File: config.mk
export PLATFORM = ihp-sg13g2
export DESIGN_NAME = tlb_maint_sequencer
export DESIGN_NICKNAME = d
export VERILOG_FILES = /design/src/rtl/tlb_maint_sequencer.sv
export SDC_FILE = /design/constraint.sdc
export NUM_CORES = 1
export LEC_CHECK = 0
export ABC_AREA = 1
export BUFFER_PORTS_ARGS = -buffer_cell sg13g2_buf_1
export CAP_MARGIN = 10
export CORE_MARGIN = 20
export CORE_UTILIZATION = 55
export CTS_BUF_LIST = sg13g2_buf_16
export DETAILED_ROUTE_END_ITERATION = 10
export PLACE_DENSITY = 0.84
export SYNTH_ARGS = -nofsm -noshare
export SYNTH_HDL_FRONTEND = slang
export SYNTH_SLANG_ARGS = --single-unit
File: constraint.sdc
create_clock -name clk -period 2 [get_ports clk]
set_clock_uncertainty 0.2 [all_clocks]
set_input_delay 0.2 -clock clk [delete_from_list [all_inputs] [get_ports clk]]
set_output_delay 0.2 -clock clk [all_outputs]
set_load 0.03 [all_outputs]
File: src/rtl/tlb_maint_sequencer.sv
// Serialises TLB maintenance operations onto the MMU maintenance port: drain in-flight
// translations, issue for one cycle, present the held result, then request a refetch.
module tlb_maint_sequencer #(
    parameter int          TLB_n     = 5,
    parameter logic [3:0]  MMU_TYPE  = 4'd11,
    parameter logic [15:0] LFSR_SEED = 16'hACE1
) (
    input  logic             clk,
    input  logic             rstn,
    input  logic             req_valid,
    output logic             req_ready,
    input  logic [4:0]       req_subtype,
    input  logic [4:0]       req_op,
    input  logic [31:0]      req_rj,
    input  logic [31:0]      req_rk,
    input  logic [31:0]      req_tlbidx,
    input  logic             flush,
    input  logic             inflight0,
    input  logic             inflight1,
    output logic             hold_xlat,
    output logic [3:0]       seq_MMU_type,
    output logic [4:0]       seq_MMU_subtype,
    output logic [15:0]      seq_MMU_excp_arg,
    output logic [31:0]      seq_MMU_rj,
    output logic [31:0]      seq_MMU_rk,
    output logic [31:0]      seq_MMU_TLBIDX,
    output logic             seq_MMU_stallw,
    output logic             resp_valid,
    output logic             resp_err,
    output logic [TLB_n-1:0] resp_index,
    output logic             refetch_req
);

    typedef enum logic [2:0] {
        S_IDLE,
        S_DRAIN,
        S_ISSUE,
        S_RESP,
        S_REFETCH
    } state_t;

    state_t state_q, state_d;
    logic [15:0] lfsr_q, lfsr_d;
    logic [4:0]  sub_q, sub_d, op_q, op_d;
    logic [31:0] rj_q, rj_d, rk_q, rk_d, idx_q, idx_d;
    logic [3:0]  type_q, type_d;
    logic [4:0]  msub_q, msub_d;
    logic [15:0] excp_q, excp_d;
    logic [31:0] mrj_q, mrj_d, mrk_q, mrk_d, midx_q, midx_d;
    logic        stallw_q, stallw_d;
    logic        resp_valid_q, resp_valid_d, resp_err_q, resp_err_d;
    logic [TLB_n-1:0] resp_index_q, resp_index_d;
    logic        refetch_q, refetch_d;

    logic        legal, changes_tlb;
    logic [31:0] issue_idx;

    assign legal       = (sub_q >= 5'd1) && (sub_q <= 5'd5);
    assign changes_tlb = (sub_q >= 5'd3) && (sub_q <= 5'd5);
    // TLBFILL replaces only the index field with the pseudo-random victim.
    assign issue_idx   = (sub_q == 5'd4) ? {idx_q[31:TLB_n], lfsr_q[TLB_n-1:0]} : idx_q;

    always_comb begin
        state_d      = state_q;
        lfsr_d       = {lfsr_q[0] ^ lfsr_q[2] ^ lfsr_q[3] ^ lfsr_q[5], lfsr_q[15:1]};
        sub_d        = sub_q;
        op_d         = op_q;
        rj_d         = rj_q;
        rk_d         = rk_q;
        idx_d        = idx_q;
        type_d       = 4'd0;
        msub_d       = 5'd0;
        excp_d       = 16'd0;
        mrj_d        = 32'd0;
        mrk_d        = 32'd0;
        midx_d       = 32'd0;
        stallw_d     = 1'b1;
        resp_valid_d = 1'b0;
        resp_err_d   = 1'b0;
        resp_index_d = resp_index_q;
        refetch_d    = 1'b0;
        case (state_q)
            S_IDLE: begin
                if (req_valid) begin
                    sub_d   = req_subtype;
                    op_d    = req_op;
                    rj_d    = req_rj;
                    rk_d    = req_rk;
                    idx_d   = req_tlbidx;
                    state_d = S_DRAIN;
                end
            end
            S_DRAIN: begin
                if (flush) begin
                    state_d = S_IDLE;
                end else if (!legal) begin
                    state_d      = S_RESP;
                    resp_valid_d = 1'b1;
                    resp_err_d   = 1'b1;
                    resp_index_d = idx_q[TLB_n-1:0];
                end else if (!inflight0 && !inflight1) begin
                    state_d      = S_ISSUE;
                    type_d       = MMU_TYPE;
                    msub_d       = sub_q;
                    excp_d       = {11'b0, op_q};
                    mrj_d        = rj_q;
                    mrk_d        = rk_q;
                    midx_d       = issue_idx;
                    stallw_d     = 1'b0;
                    resp_index_d = issue_idx[TLB_n-1:0];
                end
            end
            S_ISSUE: begin
                state_d      = S_RESP;
                resp_valid_d = 1'b1;
            end
            S_RESP: begin
                if (changes_tlb) begin
                    state_d   = S_REFETCH;
                    refetch_d = 1'b1;
                end else begin
                    state_d = S_IDLE;
                end
            end
            S_REFETCH: state_d = S_IDLE;
            default:   state_d = S_IDLE;
        endcase
    end

    always_ff @(posedge clk or negedge rstn) begin
        if (!rstn) begin
            state_q      <= S_IDLE;
            lfsr_q       <= LFSR_SEED;
            sub_q        <= 5'd0;
            op_q         <= 5'd0;
            rj_q         <= 32'd0;
            rk_q         <= 32'd0;
            idx_q        <= 32'd0;
            type_q       <= 4'd0;
            msub_q       <= 5'd0;
            excp_q       <= 16'd0;
            mrj_q        <= 32'd0;
            mrk_q        <= 32'd0;
            midx_q       <= 32'd0;
            stallw_q     <= 1'b1;
            resp_valid_q <= 1'b0;
            resp_err_q   <= 1'b0;
            resp_index_q <= '0;
            refetch_q    <= 1'b0;
        end else begin
            state_q      <= state_d;
            lfsr_q       <= lfsr_d;
            sub_q        <= sub_d;
            op_q         <= op_d;
            rj_q         <= rj_d;
            rk_q         <= rk_d;
            idx_q        <= idx_d;
            type_q       <= type_d;
            msub_q       <= msub_d;
            excp_q       <= excp_d;
            mrj_q        <= mrj_d;
            mrk_q        <= mrk_d;
            midx_q       <= midx_d;
            stallw_q     <= stallw_d;
            resp_valid_q <= resp_valid_d;
            resp_err_q   <= resp_err_d;
            resp_index_q <= resp_index_d;
            refetch_q    <= refetch_d;
        end
    end

    assign req_ready        = (state_q == S_IDLE);
    assign hold_xlat        = (state_q != S_IDLE);
    assign seq_MMU_type     = type_q;
    assign seq_MMU_subtype  = msub_q;
    assign seq_MMU_excp_arg = excp_q;
    assign seq_MMU_rj       = mrj_q;
    assign seq_MMU_rk       = mrk_q;
    assign seq_MMU_TLBIDX   = midx_q;
    assign seq_MMU_stallw   = stallw_q;
    assign resp_valid       = resp_valid_q;
    assign resp_err         = resp_err_q;
    assign resp_index       = resp_index_q;
    assign refetch_req      = refetch_q;

endmodule

==> results.txt <==
The logs give 1134 for the net count of the finished layout and 0.003422 mm^2 for the footprint of the multi-input gates. 0 antenna diodes ended up in the layout. The tools report the initial core utilization as 56.19%. Cells with a size suffix above 1 make up 6.256% of the layout. The total overflow left after global routing is 0.

The die area is 0.04387 mm^2. The row count was 44; the number of antenna violations at the first check in global routing was 0. The total via count in the routed design was 5788; the number of instances resized during post-cts repair was 0. The number of register bits inferred by synthesis is 239, and the final period utilization is 81.02%. Counting every sink on the clock net gives 239.

The count of synthesis-stage warnings from yosys was 1; the headroom to the max-slew limit was 90.35%. In this run the post-CTS setup repair buffer count came out at 0. TritonCTS created 39 clock buffers.

The routed length per placed instance is 32.37 um. The tools report the total standard cell area after synthesis as 0.01579 mm^2. The mean post-synth cell area is 27.37 um^2, and the total count of max-transition violations in the final report is 0. The minimum period implied by the final worst setup slack was 1.620 ns; the peak clock frequency supported by timing was 617.2 MHz.

The power density over the cells is 708.7 mW/mm^2, and the post-cts hold buffer count is 110. The final hold violation count was 0; the worst endpoint required time was 1.92 ns. For the number of violations reported at the end of detailed-routing iteration 0, the log shows 251.

Routability-driven placement finished with a final weighted congestion of 0.6009. The core region is 0.02810 mm^2. The first global-routing pass estimated 49.71 mm of wire. The layout has 921 filler cells.

The run finished with clean final reports. The kind of end point of the critical path was a register. For the core occupancy in the finished layout, the log shows 76.10%. Across the run, the number of max-cap violations was 0. In this run the worst path has a maximum fanout of 7. Measured along the y axis, the die boundary spans 209.4 um. In the final timing run, aggregate negative setup slack is 0 ns. Setup violations remaining at the end of the flow were counted as 0.

The tools report the H-tree depth as 3. In this run the static leakage power is 0.6434 uW. In the final layout, flip-flops and latches occupy 0.01171 mm^2.

Clock latency reported for the late side of the worst-skew pair: 0.25 ns. The run gives 4 as the number of iterations in the first detailed-routing pass. The tools report the detailed placer's ending HPWL as 21.88 mm.

Clock-pin slew was measured on the worst setup and hold paths at 0.02 ns. The number of max-fanout violations in the final report is 0, and the global-route usage over all layers is 10.04%. Pin placement for this block handled 244 I/O pins.

The min-delay analysis places its worst path in the category reg -> reg. Type of the setup path with the least slack: in -> reg. The number of buffer cells added on primary ports is 229, and the count of unique library cells instantiated by Yosys is 26. The data arrival time of the critical path is 1.54 ns.

The CTS root buffer was buf_16. Entering global routing, the biggest net connects 9 pins. Setup repair after global routing left no endpoint under its margin. The count of mapped cells out of synthesis was 577; the number of well taps was 0. The buffer depth of the longest clock path is 3, and the area growth from synthesis to final layout is 35.44%. Across the VDD grid, the largest voltage drop is 7375 uV. The run gives 0 as the remaining antenna violation count. TritonCTS built the clock tree. The x dimension of the die is 209.4 um, and the post-detailed-route via-to-cell ratio is 5.658.

The logs give 6130 for the via count of the first global-routing pass and 74.15% for the sequential element share of the synthesized area. After detailed routing, the total wire length is 33.12 mm. For the pin with the worst max-slew slack, the measured transition is 0.2419 ns. STA classifies the critical path startpoint as an input port.

For the total DRC errors in the routed layout, the log shows 0.
==> cell families (layout without fill, tap and decap cells) <==
family                    Yosys count  in the layout  synth area share, %
other                               1             14              0.04596
buffers and inverters              63            496                4.137
DFF                               239            239                74.15
AOI/OAI and AO/OA                  11             11               0.6320
xor gates and xnor gates            3              3               0.2758
muxes                             103            103                11.83
and+or+nand+nor                   157            157                8.928
==> power breakdown <==
part	switching [uW]	internal, uW	total, uW
sequential	415	8090	8510
combinational	859	1440	2300
clock	1370	2980	4350
==> synth_stat cells <==
cell / count / area share [%]
nor2b_2: 7 / 0.56
o21ai_1: 6 / 0.34
inv_1: 20 / 0.69
buf_8: 3 / 0.45
buf_1: 17 / 0.78
nand3_1: 4 / 0.23
nor2_1: 11 / 0.51
xnor2_1: 3 / 0.28
nand2_1: 25 / 1.1
nor4_1: 2 / 0.14
a21oi_1: 5 / 0.29
nor2_2: 7 / 0.48
or2_1: 1 / 0.057
nand2b_1: 1 / 0.057
nor3_1: 1 / 0.057
nand2b_2: 1 / 0.092
mux2_1: 103 / 12
inv_4: 2 / 0.14
buf_4: 19 / 1.7
nor2b_1: 89 / 5.1
dfrbpq_1: 239 / 74
inv_2: 1 / 0.046
nand2_2: 2 / 0.14
buf_16: 1 / 0.29
tielo: 1 / 0.046
and2_1: 6 / 0.34
==> sequential cells by signal, summed over array words and instances, names as in the netlist <==
name,cells
idx_q,32
rj_q,32
rk_q,32
seq_MMU_TLBIDX,32
seq_MMU_rj,32
seq_MMU_rk,32
lfsr_q,16
op_q,5
resp_index,5
seq_MMU_excp_arg,5
sub_q,5
seq_MMU_subtype,3
state_q,3
refetch_req,1
resp_err,1
resp_valid,1
seq_MMU_stallw,1
seq_MMU_type,1
==> final timing paths <==
check	startpoint	end	slack, ns	depth (start not counted)
setup / recovery	req_valid	rk_q[21]	0.38	7
hold / removal	lfsr_q[9]	lfsr_q[8]	0.005	0
setup reg to reg	state_q[1]	rk_q[21]	0.40	8
hold reg to reg	lfsr_q[9]	lfsr_q[8]	0.005	0
max in group asynchronous	rstn	idx_q[31]	0.86	4
min in group asynchronous	rstn	idx_q[21]	0.19	2
==> worst max-delay path, cell delays in order <==
cell,delay [ns]
dlygate4sd3_1,0.36
buf_1,0.08
nand2_1,0.09
buf_1,0.22
buf_1,0.17
buf_1,0.21
mux2_1,0.21
==> cell usage in the layout, fill, tap and decap left out, types with 7 or more instances in the layout <==
cell type      Yosys  routed
nor2_1            11      11
nor2b_2            7       7
nor2_2             7       7
nand2_1           25      25
nor2b_1           89      89
buf_1             17     318
inv_1             20      21
buf_16             1      41
mux2_1           103     103
tielo              1      14
dfrbpq_1         239     239
dlygate4sd3_1      0     110
==> per-layer routing <==
| metal | GRT usage, % | up-vias | routed length [um] |
|---|---|---|---|
| Metal5 | 0 | - | 0 |
| Metal4 | 0.2512 | 0 | 929 |
| Metal2 | 26.90 | 2717 | 18630 |
| Metal3 | 14.48 | 127 | 13550 |
| Metal1 | - | 2944 | - |
==> stage by stage <==
step                      hold WS [ns]  power (uW)  instance area [um^2]  instances  setup slack [ns]
after floorplan               -0.01642       10150                 15890        590            0.6232
after global placement        -0.01517       10540                 17720        871            0.4498
after detailed placement      -0.01400       10610                 17720        871            0.4143
after CTS                     0.009881       15080                 21390       1023            0.3886
after global routing          0.008930       15600                 21390       1023            0.2756
final                         0.004627       15160                 21390       1023            0.3797
==> cell type report <==
type                            instances  area share, %
Clock buffer                           41          8.696
Clock inverter                          1        0.02545
Inverter                               23         0.6448
Multi-Input combinational cell        274          16.00
Sequential cell                       239          54.75
Tie cell                               14         0.4751
Timing Repair Buffer                  431          19.41
Note: power is estimated with default switching activity, not from simulation.
